File: src/rtl/hash_scoreboard_pkg.sv
// -----------------------------------------------------------------------------
// scoreboard_pkg
// Shared types for the hash scoreboard: request opcodes, response status codes,
// per-slot state, FSM state encoding and small sizing helpers.
// -----------------------------------------------------------------------------
package scoreboard_pkg;

  typedef enum logic [1:0] {
    SB_OP_INSERT = 2'd0,
    SB_OP_LOOKUP = 2'd1,
    SB_OP_DELETE = 2'd2
  } sb_op_e;

  typedef enum logic [1:0] {
    SB_ST_OK        = 2'd0,
    SB_ST_NOT_FOUND = 2'd1,
    SB_ST_DUPLICATE = 2'd2,
    SB_ST_FULL      = 2'd3
  } sb_status_e;

  typedef enum logic [1:0] {
    SLOT_EMPTY = 2'd0,
    SLOT_VALID = 2'd1,
    SLOT_TOMB  = 2'd2
  } sb_slot_state_e;

  typedef enum logic [1:0] {
    FSM_IDLE  = 2'd0,
    FSM_PROBE = 2'd1,
    FSM_RESP  = 2'd2
  } sb_fsm_e;

  localparam int unsigned SB_DEPTH_DEF  = 8;
  localparam int unsigned SB_KEY_W_DEF  = 16;
  localparam int unsigned SB_VAL_W_DEF  = 4;

  // Width of one packed slot {state, key, val}.
  function automatic int unsigned sb_slot_w(input int unsigned key_w,
                                            input int unsigned val_w);
    return 2 + key_w + val_w;
  endfunction

endpackage

File: src/rtl/hash_scoreboard_slot_array.sv
// -----------------------------------------------------------------------------
// hash_sb_slot_array
// Register storage for the scoreboard slots. Each slot holds a state
// (EMPTY/VALID/TOMB), a key and a value.
// Ports:
//   i_clk, i_rstn      clock, asynchronous active-low reset (all slots EMPTY)
//   i_bulk_clear       synchronous: every slot becomes EMPTY on the next edge
//   i_rd_idx           combinational read address
//   o_rd_state/key/val slot contents at i_rd_idx
//   i_wr_en/idx/state/key/val  synchronous single-slot write
// Bulk clear takes priority over a single-slot write in the same cycle.
// -----------------------------------------------------------------------------
module hash_sb_slot_array
  import scoreboard_pkg::*;
#(
  parameter int DEPTH     = 8,
  parameter int KEY_WIDTH = 16,
  parameter int VAL_WIDTH = 4,
  parameter int IDX_W     = $clog2(DEPTH)
) (
  input  logic                 i_clk,
  input  logic                 i_rstn,
  input  logic                 i_bulk_clear,
  input  logic [IDX_W-1:0]     i_rd_idx,
  output sb_slot_state_e       o_rd_state,
  output logic [KEY_WIDTH-1:0] o_rd_key,
  output logic [VAL_WIDTH-1:0] o_rd_val,
  input  logic                 i_wr_en,
  input  logic [IDX_W-1:0]     i_wr_idx,
  input  sb_slot_state_e       i_wr_state,
  input  logic [KEY_WIDTH-1:0] i_wr_key,
  input  logic [VAL_WIDTH-1:0] i_wr_val
);

  sb_slot_state_e       state_q [DEPTH];
  logic [KEY_WIDTH-1:0] key_q   [DEPTH];
  logic [VAL_WIDTH-1:0] val_q   [DEPTH];

  assign o_rd_state = state_q[i_rd_idx];
  assign o_rd_key   = key_q[i_rd_idx];
  assign o_rd_val   = val_q[i_rd_idx];

  // Slot state is the only thing that must be reset: key/val of a non-VALID
  // slot are never looked at.
  always_ff @(posedge i_clk or negedge i_rstn) begin
    if (!i_rstn) begin
      for (int i = 0; i < DEPTH; i++) state_q[i] <= SLOT_EMPTY;
    end else if (i_bulk_clear) begin
      for (int i = 0; i < DEPTH; i++) state_q[i] <= SLOT_EMPTY;
    end else if (i_wr_en) begin
      state_q[i_wr_idx] <= i_wr_state;
    end
  end

  always_ff @(posedge i_clk) begin
    if (i_wr_en) begin
      key_q[i_wr_idx] <= i_wr_key;
      val_q[i_wr_idx] <= i_wr_val;
    end
  end

endmodule

File: src/rtl/hash_scoreboard.sv
// -----------------------------------------------------------------------------
// hash_scoreboard
// Key->value map in registers, open addressing with linear probing and
// tombstone deletion. One request at a time: IDLE -> PROBE (one slot per
// cycle) -> RESP (one-cycle response pulse) -> IDLE.
// Ports:
//   i_clk, i_rstn            clock, asynchronous active-low reset
//   i_clear                  (only with HASH_SB_CLEAR_EN) synchronous flush
//   i_req_valid/o_req_ready  request handshake, ready only in IDLE
//   i_req_op/key/val         INSERT / LOOKUP / DELETE, sampled at acceptance
//   o_rsp_valid              one-cycle response pulse
//   o_rsp_status, o_rsp_val  result; value only on LOOKUP/DELETE OK, else 0
//   o_count                  number of VALID slots
// Optional feature macro: HASH_SB_CLEAR_EN adds i_clear.
// -----------------------------------------------------------------------------
module hash_scoreboard
  import scoreboard_pkg::*;
#(
  parameter int DEPTH     = 8,
  parameter int KEY_WIDTH = 16,
  parameter int VAL_WIDTH = 4
) (
  input  logic                     i_clk,
  input  logic                     i_rstn,
`ifdef HASH_SB_CLEAR_EN
  input  logic                     i_clear,
`endif
  input  logic                     i_req_valid,
  output logic                     o_req_ready,
  input  logic [1:0]               i_req_op,
  input  logic [KEY_WIDTH-1:0]     i_req_key,
  input  logic [VAL_WIDTH-1:0]     i_req_val,
  output logic                     o_rsp_valid,
  output logic [1:0]               o_rsp_status,
  output logic [VAL_WIDTH-1:0]     o_rsp_val,
  output logic [$clog2(DEPTH):0]   o_count
);

  localparam int IDX_W = $clog2(DEPTH);
  localparam int CNT_W = IDX_W + 1;

  logic clear_req;
`ifdef HASH_SB_CLEAR_EN
  assign clear_req = i_clear;
`else
  assign clear_req = 1'b0;
`endif

  sb_fsm_e              fsm_q;
  sb_op_e               op_q;
  logic [KEY_WIDTH-1:0] key_q;
  logic [VAL_WIDTH-1:0] val_q;
  logic [IDX_W-1:0]     idx_q;
  logic [IDX_W-1:0]     probes_q;
  logic                 tomb_seen_q;
  logic [IDX_W-1:0]     tomb_idx_q;
  logic [CNT_W-1:0]     count_q;
  logic                 rsp_valid_q;
  sb_status_e           rsp_status_q;
  logic [VAL_WIDTH-1:0] rsp_val_q;

  sb_slot_state_e       rd_state;
  logic [KEY_WIDTH-1:0] rd_key;
  logic [VAL_WIDTH-1:0] rd_val;

  logic                 accept;
  logic                 term;
  sb_status_e           status_d;
  logic [VAL_WIDTH-1:0] rsp_val_d;
  logic                 wr_en;
  logic [IDX_W-1:0]     wr_idx;
  sb_slot_state_e       wr_state;
  logic                 cnt_inc;
  logic                 cnt_dec;
  logic                 cleanup;
  logic                 hit;
  logic                 tomb_here;
  logic                 last_probe;
  logic [IDX_W-1:0]     ins_idx;

  assign o_req_ready  = (fsm_q == FSM_IDLE);
  assign o_rsp_valid  = rsp_valid_q;
  assign o_rsp_status = rsp_status_q;
  assign o_rsp_val    = rsp_val_q;
  assign o_count      = count_q;

  assign accept     = (fsm_q == FSM_IDLE) && i_req_valid && !clear_req;
  assign hit        = (rd_state == SLOT_VALID) && (rd_key == key_q);
  assign tomb_here  = (rd_state == SLOT_TOMB);
  assign last_probe = (probes_q == IDX_W'(DEPTH - 1));
  // An INSERT reuses the first tombstone on its probe path; if none was seen
  // before this slot, the current slot is the target (EMPTY, or a TOMB on the
  // final probe).
  assign ins_idx    = tomb_seen_q ? tomb_idx_q : idx_q;

  // Probe decision for the slot at idx_q; any slot write happens on the
  // terminating edge only.
  always_comb begin
    term      = 1'b0;
    status_d  = SB_ST_OK;
    rsp_val_d = '0;
    wr_en     = 1'b0;
    wr_idx    = idx_q;
    wr_state  = SLOT_VALID;
    cnt_inc   = 1'b0;
    cnt_dec   = 1'b0;
    cleanup   = 1'b0;
    if (fsm_q == FSM_PROBE) begin
      if (op_q == SB_OP_INSERT) begin
        if (hit) begin
          term     = 1'b1;
          status_d = SB_ST_DUPLICATE;
        end else if (rd_state == SLOT_EMPTY || last_probe) begin
          term = 1'b1;
          if (rd_state == SLOT_EMPTY || tomb_seen_q || tomb_here) begin
            wr_en   = 1'b1;
            wr_idx  = ins_idx;
            cnt_inc = 1'b1;
          end else begin
            status_d = SB_ST_FULL;
          end
        end
      end else begin
        if (hit) begin
          term      = 1'b1;
          rsp_val_d = rd_val;
          if (op_q == SB_OP_DELETE) begin
            wr_en    = 1'b1;
            wr_state = SLOT_TOMB;
            cnt_dec  = 1'b1;
            // Last live entry gone: flush all tombstones so later probes
            // stop at the home slot again.
            cleanup  = (count_q == CNT_W'(1));
          end
        end else if (rd_state == SLOT_EMPTY || last_probe) begin
          term     = 1'b1;
          status_d = SB_ST_NOT_FOUND;
        end
      end
    end
  end

  hash_sb_slot_array #(
    .DEPTH     (DEPTH),
    .KEY_WIDTH (KEY_WIDTH),
    .VAL_WIDTH (VAL_WIDTH),
    .IDX_W     (IDX_W)
  ) u_slots (
    .i_clk        (i_clk),
    .i_rstn       (i_rstn),
    .i_bulk_clear (clear_req | cleanup),
    .i_rd_idx     (idx_q),
    .o_rd_state   (rd_state),
    .o_rd_key     (rd_key),
    .o_rd_val     (rd_val),
    .i_wr_en      (wr_en),
    .i_wr_idx     (wr_idx),
    .i_wr_state   (wr_state),
    .i_wr_key     (key_q),
    .i_wr_val     (val_q)
  );

  // Request payload is only meaningful after acceptance.
  always_ff @(posedge i_clk) begin
    if (accept) begin
      key_q <= i_req_key;
      val_q <= i_req_val;
    end
  end

  always_ff @(posedge i_clk or negedge i_rstn) begin
    if (!i_rstn) begin
      fsm_q        <= FSM_IDLE;
      op_q         <= SB_OP_INSERT;
      idx_q        <= '0;
      probes_q     <= '0;
      tomb_seen_q  <= 1'b0;
      tomb_idx_q   <= '0;
      count_q      <= '0;
      rsp_valid_q  <= 1'b0;
      rsp_status_q <= SB_ST_OK;
      rsp_val_q    <= '0;
    end else if (clear_req) begin
      fsm_q       <= FSM_IDLE;
      count_q     <= '0;
      rsp_valid_q <= 1'b0;
    end else begin
      case (fsm_q)
        FSM_IDLE: begin
          rsp_valid_q <= 1'b0;
          if (accept) begin
            op_q        <= sb_op_e'(i_req_op);
            idx_q       <= i_req_key[IDX_W-1:0];
            probes_q    <= '0;
            tomb_seen_q <= 1'b0;
            fsm_q       <= FSM_PROBE;
          end
        end
        FSM_PROBE: begin
          if (term) begin
            fsm_q        <= FSM_RESP;
            rsp_valid_q  <= 1'b1;
            rsp_status_q <= status_d;
            rsp_val_q    <= rsp_val_d;
            if (cnt_inc) count_q <= count_q + CNT_W'(1);
            if (cnt_dec) count_q <= count_q - CNT_W'(1);
          end else begin
            // DEPTH is a power of two, so the index wraps naturally.
            idx_q    <= idx_q + IDX_W'(1);
            probes_q <= probes_q + IDX_W'(1);
            if (tomb_here && !tomb_seen_q) begin
              tomb_seen_q <= 1'b1;
              tomb_idx_q  <= idx_q;
            end
          end
        end
        FSM_RESP: begin
          rsp_valid_q <= 1'b0;
          fsm_q       <= FSM_IDLE;
        end
        default: begin
          rsp_valid_q <= 1'b0;
          fsm_q       <= FSM_IDLE;
        end
      endcase
    end
  end

endmodule
File: config.mk
export PLATFORM = ihp-sg13g2
export DESIGN_NAME = hash_scoreboard
export DESIGN_NICKNAME = d
export VERILOG_FILES = /design/src/rtl/hash_scoreboard_pkg.sv /design/src/rtl/hash_scoreboard_slot_array.sv /design/src/rtl/hash_scoreboard.sv
export SDC_FILE = /design/constraint.sdc
export NUM_CORES = 1
export LEC_CHECK = 0
export BUFFER_PORTS_ARGS = -buffer_cell sg13g2_buf_2
export CAP_MARGIN = 20
export CORE_UTILIZATION = 60
export DETAILED_ROUTE_END_ITERATION = 8
export HOLD_SLACK_MARGIN = 0.08
export PLACE_DENSITY = 0.82
export RECOVER_POWER = 100
export SYNTH_ARGS = -nofsm -noshare
export SYNTH_HDL_FRONTEND = slang
export SYNTH_HIERARCHICAL = 1
export SYNTH_SLANG_ARGS = --single-unit
File: constraint.sdc
create_clock -name i_clk -period 3.5 [get_ports i_clk]
set_input_delay 0.35 -clock i_clk [delete_from_list [all_inputs] [get_ports i_clk]]
set_output_delay 0.35 -clock i_clk [all_outputs]
set_load 0.1 [all_outputs]
## Word-level counts from Yosys, hierarchy flattened

Memories as Yosys holds them, arrays and structs flattened.
Cells that the tools add are included.

- Memories kept: 2
- Bits in registers: 61
- Bits of input ports: 25
- RAM bits: 160

- Mux-type cells: 63
- Bitwise operators: 3
- Reductions and logical operators: 21
- $lt $le $gt $ge: 3
- Equal/unequal tests: 11
- Add/sub/neg operators: 4

Memory list:

| name | depth | bits a word | read ports | clocked after Yosys merged registers in | wr ports | line | RTL |
|---|---|---|---|---|---|---|---|
| u_slots.key_q | 8 | 16 | 1 | 0 | 1 | hash_scoreboard_slot_array.sv:36 | `logic [KEY_WIDTH-1:0] key_q [DEPTH];` |
| u_slots.val_q | 8 | 4 | 1 | 0 | 1 | hash_scoreboard_slot_array.sv:37 | `logic [VAL_WIDTH-1:0] val_q [DEPTH];` |

Operator list:

| kind | count |
|---|---|
| 16-bit two-way mux | 2 |
| 3-bit two-way mux | 10 |
| 1-bit two-way mux | 27 |
| 2-bit two-way mux | 13 |
| 16-bit bitwise mux | 1 |
| 16-bit == test | 1 |
| 4-bit two-way mux | 4 |
| 3-bit one-hot mux with 2 select lines | 2 |
| 3-bit AND reduction | 3 |
| 4-bit >= comparator, second input constant | 2 |
| 3-bit NOT with 4-bit output | 2 |
| 3-bit by 1-bit adder with 3-bit output, second input constant | 2 |
| 2-bit binary-select mux with 3-bit select | 1 |
| 2-bit demux with 3-bit select | 1 |
| 2-bit logical NOT | 3 |
| 2-bit AND reduction | 3 |
| 2-bit nonzero test | 3 |
| 4-bit by 1-bit adder with 4-bit output, second input constant | 1 |
| 2-bit by 1-bit == test with 1-bit output, second input constant | 2 |
| 2-bit == test, second input constant | 2 |
| 4-bit by 1-bit == test with 1-bit output, second input constant | 1 |
| 1-bit logical AND | 4 |
| 4-bit by 1-bit less-than comparator with 1-bit output, second input constant | 1 |
| 2-bit by 1-bit != test with 1-bit output, second input constant | 2 |
| 9 further kinds | 12 |

## Depth between registers and ports, before layout

Gate-level depths: netlist (run 1).

- Depth after elaboration: 20
- Depth in mapped cells: 16

## By module

Netlist (run 1), hierarchy kept.

By module, submodules not included:

| module | area each (um^2) | times used | cells an instance |
|---|---|---|---|
| hash_sb_slot_array | 15,086.7 | 1 | 529 |
| hash_scoreboard | 3,937.1 | 1 | 199 |

## Worst setup path before layout (run 1)

OpenSTA, ideal clock, no wires.

- Kind: reg-to-reg
- Start: register idx_q[2]
- End: memory u_slots.key_q[3][0]
- Slack: 0.942 ns
- Setup time: 0.122 ns
- Buffers on the path: 5
- Cell stages (with the launch flop): 17
- Required time: 3.378 ns
- Arrival: 2.436 ns
- Cells stage by stage: dfrbpq_1 buf_8 buf_4 mux4_1 mux2_1 xor2_1 nor4_1 and4_2 buf_4 a21o_1 nor2_1 mux2_1 buf_16 nand2b_2 nor2_2 buf_8 mux2_1

- Elaborated cells on any way between the ends: 27

RTL lines:

| element | line | RTL |
|---|---|---|
| start: declaration | hash_scoreboard.sv:53 | `logic [IDX_W-1:0] idx_q;` |
| start signal: assignment | hash_scoreboard.sv:193 | `idx_q <= i_req_key[IDX_W-1:0];` |
| start signal: assignment | hash_scoreboard.sv:209 | `idx_q <= idx_q + IDX_W'(1);` |
| memory 8 x 16 bit | n/a |  |
| net rd_key[15] | hash_scoreboard.sv:63 | `logic [KEY_WIDTH-1:0] rd_key;` |
| 16-bit == test | hash_scoreboard.sv:88 | `assign hit = (rd_state == SLOT_VALID) && (rd_key == key_q);` |
| 1-bit logical AND | hash_scoreboard.sv:88 |  |
| 3-bit two-way mux | hash_scoreboard.sv:110 | `if (hit) begin` |
| 3-bit two-way mux | hash_scoreboard.sv:109 | `if (op_q == SB_OP_INSERT) begin` |
| 3-bit two-way mux | hash_scoreboard.sv:108 | `if (fsm_q == FSM_PROBE) begin` |
| net wr_idx[2] | hash_scoreboard.sv:71 | `logic [IDX_W-1:0] wr_idx;` |
| end: declaration | hash_scoreboard_slot_array.sv:36 |  |

The timed path passes the listed nets, and every way through them passes these cells. The select of a mux whose other input is x is not followed.

## Worst setup path in the final report (run 1)

- Start: register idx_q[2]
- End: memory u_slots.key_q[2][6]

The elaborated chain is that of the path after synthesis.

==> results.json, run 1 <==
{
  "status": "finished, final reports clean",
  "drive_above_1_share_pct": 8.40,
  "cts_max_level": 2,
  "die_w_um": 213,
  "avgSynthCellArea_um2": 26.1,
  "worstMarginPinSlew_ns": 0.422,
  "ys_ff_latch": 221,
  "metal3_length_mm": 13.6,
  "start_util_pct": 61.6,
  "rows": 46,
  "path_max_fanout": 8,
  "grt_pass1_wl_mm": 46.6,
  "ant_nets": 0,
  "synth_comb_area_leader": "multiplexers",
  "cap_violations": 0,
  "antenna_found_initial": 0,
  "avgViaCountPerCell": 6.12,
  "gp_congestion": 0.450,
  "leakage_nw": 720,
  "fmax_mhz": 301,
  "finalSetupViolations": 0,
  "relSlewSlack_pct": 83.2,
  "hold_path_class": "input pin to flop",
  "drtPass1Iterations": 4,
  "cts.sinks": 221,
  "clk_latency_ns": 0.31,
  "path_class": "flop to flop",
  "max-clock-path-buffers": 3,
  "root_buffer": "buf_8",
  "place_inst": 961,
  "grt_use_total_pct": 8.83,
  "cts_tree": "built",
  "syn_area_um2": 19000,
  "r2r_cells": 13,
  "grt_pass1_vias": 6616,
  "die_y_um": 213,
  "ys_warn_count": 4,
  "vdd_drop_max_v": 0.00510,
  "worstHoldPathCells": 3,
  "finalSetupTns_ns": 0,
  "drt_iter0_markers": 294,
  "globalRouteOverflowTotal": 0,
  "synth_compound_area_share_pct": 2.97,
  "layout.nets": 1026,
  "cts_hold_buf": 0,
  "drcViolationCount": 0,
  "min-delay-start": "i_req_op[1]",
  "end_kind": "flop",
  "seq_area_frac_synth_pct": 56.9,
  "final_cells": 1000,
  "worstHoldEndpoint": "op_q[1]",
  "dieArea_um2": 45400,
  "netlist_instances": 728,
  "power.density_nw_per_um2": 441,
  "fanout_violations": 0,
  "insertedDiodeCount": 0,
  "fill_cells": 1256,
  "synthDistinctLibCells": 36,
  "min_period_ns": 3.32,
  "io_buffer_count": 36,
  "hold_violations": 0,
  "cts_inserted_buffers": 33,
  "io_pins": 37,
  "fin_crit_sh_pct": 94.8,
  "grt_max_degree": 9,
  "synth.area.mux_share_pct": 29.0,
  "fin_skew_ns": 0.0125,
  "r2r_setup_slack_ns": 0.18,
  "drt-total-wl_mm": 29.9,
  "area_delta_synth_final_pct": 15.0,
  "dp_hpwl_mm": 22.0,
  "worstReg2RegEnd": "u_slots/key_q[2][6]",
  "coreArea_um2": 30900,
  "taps": 0,
  "clk_pin_slew_ns": 0.03,
  "num_vias": 6115,
  "rsz0062_at_grt": "false",
  "wl_metal4_um": 398,
  "wl_metal2_mm": 15.9,
  "startpoint": "idx_q[2]",
  "wl_per_cell_um": 29.9,
  "synth-xor-area-share_pct": 1.60,
  "crit_required_ns": 3.68,
  "worst_setup_path_start_kind": "flop",
  "timing.rr.start": "idx_q[2]",
  "cp.arrival_ns": 3.50,
  "synth-simple-area-share_pct": 4.43,
  "slew_viol_final": 0
}
==> per-stage QoR <==
stage / total power, mW / setup WS, ns / cell area, µm² / hold WS, ns / util (%)
6_report: 9.65 / 0.181 / 21900 / 0.216 / 70.8
5_1_grt: 10.0 / 0.00635 / 21900 / 0.186 / 70.8
4_1_cts: 9.68 / 0.0618 / 21900 / 0.199 / 70.9
3_5_place_dp: 7.69 / 0.0944 / 20500 / 0.276 / 66.3
3_3_place_gp: 7.64 / 0.153 / 20500 / 0.272 / 66.3
2_1_floorplan: 7.15 / 0.942 / 20300 / 0.263 / -
==> Yosys cell counts (all sizes together) <==
| library cell | number | area, µm² |
|---|---|---|
| a21o | 2 | 25.4 |
| a21oi | 18 | 169 |
| a22oi | 4 | 43.4 |
| and2 | 6 | 54.4 |
| and3 | 1 | 12.7 |
| and4 | 1 | 16.3 |
| buf | 66 | 880 |
| dfrbpq | 221 | 10800 |
| inv | 12 | 67.1 |
| mux2 | 212 | 3850 |
| mux4 | 44 | 1680 |
| nand2 | 21 | 163 |
| nand2b | 6 | 70.8 |
| nand3 | 18 | 163 |
| nand4 | 5 | 54.4 |
| nor2 | 14 | 123 |
| nor2b | 7 | 63.5 |
| nor3 | 4 | 36.3 |
| nor4 | 3 | 43.5 |
| o21ai | 36 | 327 |
| or2 | 3 | 29.0 |
| or3 | 1 | 12.7 |
| tiehi | 2 | 14.5 |
| xnor2 | 12 | 174 |
| xor2 | 9 | 131 |
==> worst max-delay path by stage <==
stage / slack [ns] / end / cells after the start
5_1_grt: 0.006 / u_slots/key_q[2][6] / 14
4_1_cts: 0.06 / u_slots/val_q[7][2] / 12
6_report: 0.18 / u_slots/key_q[2][6] / 13
3_3_place_gp: 0.15 / u_slots/key_q[7][7] / 12
3_5_place_dp: 0.09 / u_slots/val_q[7][2] / 13
2_1_floorplan: 0.94 / u_slots/key_q[3][0] / 16
==> flip-flops by register name, indices dropped and copies added, names as in the netlist, 2 cells and up <==
signal / flops
fsm_q: 2
idx_q: 3
key_q: 16
o_count: 4
o_rsp_status: 2
o_rsp_val: 4
op_q: 2
probes_q: 3
tomb_idx_q: 3
u_slots/key_q: 128
u_slots/state_q: 16
u_slots/val_q: 32
val_q: 4
==> cell usage in the layout (no fill, tap or decap), drive strengths merged <==
cell / n
dfrbpq: 221
mux2: 212
tiehi: 180
buf: 160
mux4: 44
o21ai: 36
nand2: 21
nand3: 18
a21oi: 18
nor2: 14
xnor2: 12
inv: 12
xor2: 9
nor2b: 7
and2: 6
nand2b: 6
nand4: 5
nor3: 4
a22oi: 4
nor4: 3
or2: 3
a21o: 2
and4: 1
and3: 1
or3: 1
==> report_power, final <==
| group | internal (mW) | switching (mW) |
|---|---|---|
| Sequential | 4.74 | 0.401 |
| Combinational | 1.41 | 1.12 |
| Clock | 1.28 | 0.701 |
| Total | 7.43 | 2.22 |
==> layout make-up <==
type	count	area, µm²	share of cell area [%]
Clock buffer	34	1410	6.45
Sequential cell	221	10800	49.5
Multi-Input combinational cell	427	7210	33.0
Inverter	12	67.1	0.307
Tie cell	180	1310	5.97
Timing Repair Buffer	126	1050	4.81
==> kinds of logic after synthesis <==
family                 Yosys count
XOR/XNOR                        21
multiplexers                   256
AND/OR/NAND/NOR                 90
other                            2
flip-flops                     221
buffers and inverters           78
AO/OA/AOI/OAI                   60
==> critical path, cell delays in order (launching register included) <==
cell	delay, ns
dfrbpq_1	0.27
buf_2	0.27
mux4_1	0.29
mux2_1	0.14
xor2_1	0.11
nor4_1	0.28
and4_1	0.32
a21o_1	0.20
nor2_1	0.11
mux2_1	0.20
nand2b_1	0.23
nor2_2	0.31
buf_4	0.25
mux2_1	0.19
==> routing by layer <==
layer | GRT usage (%) | part of all wire [%]
Metal5 | 0 | 0
Metal3 | 14.6 | 45
Metal2 | 21.3 | 53
Metal4 | 0.0390 | 1.3
==> repair_timing <==
item | CTS | global route
resized for setup | 0 | 1
setup buffers | 0 | 5
setup endpoints to repair | 0 | 34
No activity file was read; power rests on OpenSTA's default activity.
==> inputs of run 2 (changes only) <==
==> constraint.sdc (replaced) <==
create_clock -name i_clk -period 3.5 [get_ports i_clk]
set_input_delay 0.7 -clock i_clk [delete_from_list [all_inputs] [get_ports i_clk]]
set_output_delay 0.7 -clock i_clk [all_outputs]
set_load 0.1 [all_outputs]
==> results.json, run 2 (same netlist as run 1, synthesis figures left out) <==
{
  "fin_skew_ns": 0.0132,
  "fanout_violations": 0,
  "fill_cells": 1255,
  "root_buffer": "buf_8",
  "slowest_delay_ns": 0.29,
  "rows": 46,
  "crit_required_ns": 3.68,
  "grt_pass1_wl_mm": 46.6,
  "area_delta_synth_final_pct": 15.0,
  "final_cell_area_um2": 21900,
  "worstHoldPathCells": 2,
  "coreArea_um2": 30900,
  "reg_top3": "u_slots/key_q (128), u_slots/val_q (32)",
  "fmax_mhz": 305,
  "hold_violations": 0,
  "worstHoldEndpoint": "probes_q[2]",
  "worstReg2RegEnd": "u_slots/key_q[2][6]",
  "dpl_cell_area_um2": 20500,
  "gp_congestion": 0.450,
  "die_y_um": 213,
  "start_util_pct": 61.6,
  "grt_use_total_pct": 8.83,
  "insertedDiodeCount": 0,
  "path_max_fanout": 8,
  "clk_pin_slew_ns": 0.03,
  "relSlewSlack_pct": 83.2,
  "finalSetupTns_ns": 0,
  "antenna_found_initial": 0,
  "num_vias": 6115,
  "finalSetupViolations": 0,
  "taps": 0,
  "mostFrequentLayoutCells": "dfrbpq_1, mux2_1, tiehi",
  "grt_max_degree": 9,
  "cts_max_level": 2,
  "globalRouteOverflowTotal": 0,
  "cp.arrival_ns": 3.46,
  "cap_violations": 0,
  "io_pins": 37,
  "slowest_stage": "nor2_2",
  "wl_per_cell_um": 29.9,
  "largest_reg_flops": 128,
  "min-delay-start": "probes_q[2]",
  "leakage_nw": 720,
  "layout.nets": 1026,
  "min_period_ns": 3.28,
  "drive_above_1_share_pct": 8.30,
  "path_class": "flop to flop",
  "drt-total-wl_mm": 29.9,
  "worstMarginPinSlew_ns": 0.422,
  "r2r_cells": 14,
  "worstPathCellList": "buf_2 > buf_1 > mux4_1 > mux2_1 > xnor2_1 > nand3_1 > nor4_2 > buf_1 > nand3_1 > o21ai_1 > nand2b_1 > nor2_2 > buf_4 > mux2_1",
  "ant_nets": 0,
  "timing.rr.start": "idx_q[1]",
  "hold_path_class": "flop to flop",
  "avgViaCountPerCell": 6.12,
  "slew_viol_final": 0,
  "drtPass1Iterations": 4,
  "worst_setup_path_start_kind": "flop",
  "r2r_setup_slack_ns": 0.22,
  "max-clock-path-buffers": 3,
  "dieArea_um2": 45400,
  "drcViolationCount": 0,
  "drt_iter0_markers": 318,
  "final_util_pct": 70.8,
  "fin_crit_sh_pct": 93.7,
  "end_kind": "flop",
  "cts_inserted_buffers": 33,
  "dp_hpwl_mm": 22.0,
  "io_buffer_count": 36,
  "power.density_nw_per_um2": 440,
  "status": "finished, final reports clean",
  "clk_latency_ns": 0.30,
  "die_w_um": 213,
  "cts.sinks": 221,
  "rsz0062_at_grt": "false",
  "vdd_drop_max_v": 0.00510,
  "grt_pass1_vias": 6616,
  "cts_hold_buf": 0,
  "layout_commonest_cell": "dfrbpq_1",
  "cts_tree": "built",
  "regMostFlops": "u_slots/key_q"
}
## run 2: stage by stage
stage | worst slack (ns) | power [mW] | hold slack [ns] | cells
2_1_floorplan | 0.942 | 7.15 | 0.263 | 906
3_3_place_gp | 0.153 | 7.64 | 0.272 | 961
3_5_place_dp | 0.0944 | 7.69 | 0.276 | 961
4_1_cts | 0.0618 | 9.68 | 0.283 | 995
5_1_grt | 0.00635 | 10.0 | 0.304 | 1000
6_report | 0.220 | 9.64 | 0.283 | 1000
## run 2: worst max-delay path by stage
stage	startpoint	depth (start not counted)	slack [ns]	to
detailed placement	idx_q[1]	13	0.09	u_slots/val_q[7][2]
global route	idx_q[1]	14	0.006	u_slots/key_q[2][6]
finish	idx_q[1]	14	0.22	u_slots/key_q[2][6]
floorplan	idx_q[2]	16	0.94	u_slots/key_q[3][0]
CTS	idx_q[0]	12	0.06	u_slots/val_q[7][2]
global placement	idx_q[0]	12	0.15	u_slots/key_q[7][7]
## run 2: critical path: cells and delay by family (launching register included)
family / cells / cell delay, ns
simple gates: 5 / 1.17
compound gates: 1 / 0.22
buf+inv: 4 / 0.83
xor+xnor: 1 / 0.14
flops: 1 / 0.28
mux: 3 / 0.50
## run 2: per-layer routing
layer | part of all wire, % | global-route usage [%] | wire length [µm]
Metal2 | 52 | 21.3 | 15500
Metal3 | 46 | 14.6 | 13600
Metal4 | 2.5 | 0.0390 | 742
Metal5 | 0 | 0 | 0
## run 2: repair_timing
action                     in CTS  in global routing
setup buffers                   0                  5
gates resized for setup         0                  1
setup endpoints to repair       0                 34
## run 2: report_power, final
part	switching, mW	internal (mW)
logic	1.11	1.41
registers	0.400	4.74
clock network	0.698	1.28
total	2.21	7.43
## run 2: final cells by class
class,count,area (µm²),area share [%]
inverter,12,67.1,0.307
sequential,221,10800,49.5
multi-input combinational,427,7210,33.0
timing repair buffer,126,1050,4.80
clock buffer,34,1410,6.45
tie,180,1310,5.97
==> inputs of run 3 (changes only) <==
Settings changed: CORE_MARGIN from default to 24, TNS_END_PERCENT from default to 30.
==> results.json, run 3 (same netlist as run 1, synthesis figures left out) <==
{
  "die_y_um": 226,
  "hold_path_class": "flop to flop",
  "cts_resized": 0,
  "fin_crit_sh_pct": 92.2,
  "dp_hpwl_mm": 21.9,
  "io_buffer_count": 36,
  "path_class": "flop to flop",
  "power_mw": 9.62,
  "largest_reg_flops": 128,
  "rsz0062_at_grt": "false",
  "cts_hold_buf": 0,
  "final_cells": 992,
  "drt-total-wl_mm": 29.7,
  "max-clock-path-buffers": 3,
  "place_inst": 958,
  "finalSetupTns_ns": 0,
  "drtPass1Iterations": 4,
  "finalSetupViolations": 0,
  "vdd_drop_max_v": 0.00447,
  "cts_inserted_buffers": 33,
  "num_vias": 6005,
  "fanout_violations": 0,
  "wl_per_cell_um": 29.9,
  "cap_violations": 0,
  "die_w_um": 226,
  "setup_ws_ns": 0.272,
  "clk_pin_slew_ns": 0.03,
  "fin_skew_ns": 0.00856,
  "min_period_ns": 3.23,
  "hold_violations": 0,
  "worst_setup_path_start_kind": "flop",
  "cts.sinks": 221,
  "start_util_pct": 61.6,
  "dp_slack_ns": 0.270,
  "status": "finished, final reports clean",
  "avgViaCountPerCell": 6.05,
  "drive_above_1_share_pct": 7.96,
  "globalRouteOverflowTotal": 0,
  "io_pins": 37,
  "taps": 0,
  "pwr-share-comb_pct": 25.9,
  "layout.nets": 1018,
  "path_max_fanout": 8,
  "insertedDiodeCount": 0,
  "p_switching_mw": 2.20,
  "relSlewSlack_pct": 82.7,
  "power.internal_mw": 7.42,
  "drt_iter0_markers": 257,
  "gp_congestion": 0.499,
  "rows": 46,
  "coreArea_um2": 30900,
  "mostFrequentLayoutCells": "dfrbpq_1, mux2_1, tiehi",
  "cts_max_level": 2,
  "layout_commonest_cell": "dfrbpq_1",
  "slew_viol_final": 0,
  "clkPwrFrac_pct": 20.5,
  "antenna_found_initial": 0,
  "crit_required_ns": 3.68,
  "leakage_nw": 722,
  "ant_nets": 0,
  "grt_use_total_pct": 7.69,
  "postCtsSetupBuffers": 0,
  "dieArea_um2": 51100,
  "worstMarginPinSlew_ns": 0.433,
  "drcViolationCount": 0,
  "end_kind": "flop",
  "cp.arrival_ns": 3.41,
  "grt_pass1_vias": 6641,
  "power.density_nw_per_um2": 441,
  "regMostFlops": "u_slots/key_q",
  "reg_top3": "u_slots/key_q (128), u_slots/val_q (32)",
  "area_delta_synth_final_pct": 14.6,
  "grt_max_degree": 9,
  "p_sw_share_pct": 22.8,
  "fmax_mhz": 310,
  "clk_latency_ns": 0.30,
  "cts_tree": "built",
  "seq_power_share_pct": 53.6,
  "root_buffer": "buf_8",
  "grt_pass1_wl_mm": 46.3
}
-- run 3: cell types whose count changed in the layout (fill, tap and decap cells not counted), sizes merged --
cell | before | now
buf | 160 | 152
-- run 3: layout make-up --
class,count,area (µm²)
tie cells,180,1310
clock buffers,34,1410
flip-flops and latches,221,10800
multi-input cells,427,7210
fillers,1290,9090
repair buffers,118,974
inverters,12,67.1
-- run 3: critical path, stage by stage, from the launching register on --
cell	delay, ns
dfrbpq_1	0.36
buf_8	0.19
mux4_1	0.24
mux2_1	0.13
xor2_1	0.11
nor4_1	0.25
and4_2	0.30
a21o_1	0.19
nor2_1	0.11
mux2_1	0.22
buf_1	0.14
nand2_1	0.13
nor2_2	0.27
buf_1	0.25
mux2_1	0.20
-- run 3: path summary, 6_finish.rpt --
path	from	end	slack, ns	cells past startpoint
worst min-delay path	o_rsp_valid	o_rsp_valid	0.29	2
worst max register to register	idx_q[2]	u_slots/key_q[6][14]	0.27	14
worst max-delay path	idx_q[2]	u_slots/key_q[6][14]	0.27	14
worst min register to register	o_rsp_valid	o_rsp_valid	0.29	2
min in group asynchronous	i_rstn	o_rsp_val[3]	0.67	1
max in group asynchronous	i_rstn	u_slots/state_q[15]	2.10	4
-- run 3: power by group through the flow --
| stage | registers [mW] | clock network (mW) | logic, mW |
|---|---|---|---|
| 6_report | 5.16 | 1.97 | 2.49 |
| 3_5_place_dp | 5.19 | 0 | 2.49 |
| 2_1_floorplan | 5.09 | 0 | 2.05 |
| 4_1_cts | 5.17 | 1.99 | 2.51 |
| 3_3_place_gp | 5.17 | 0 | 2.45 |
| 5_1_grt | 5.24 | 2.07 | 2.67 |
-- run 3: metrics by stage --
step	hold slack (ns)	instance area, µm²	utilization [%]
floorplan	0.263	20300	-
global placement	0.276	20500	66.2
detailed placement	0.282	20500	66.2
CTS	0.290	21900	70.8
global route	0.308	21800	70.6
finish	0.286	21800	70.6
-- run 3: routing by layer --
layer,wire length [µm],share of wire [%],vias to the layer above,track usage (%)
Metal2,15600,53,2737,18.9
Metal4,517,1.7,0,0.0171
Metal1,-,-,3200,-
Metal5,0,0,-,0
Metal3,13500,46,68,12.5
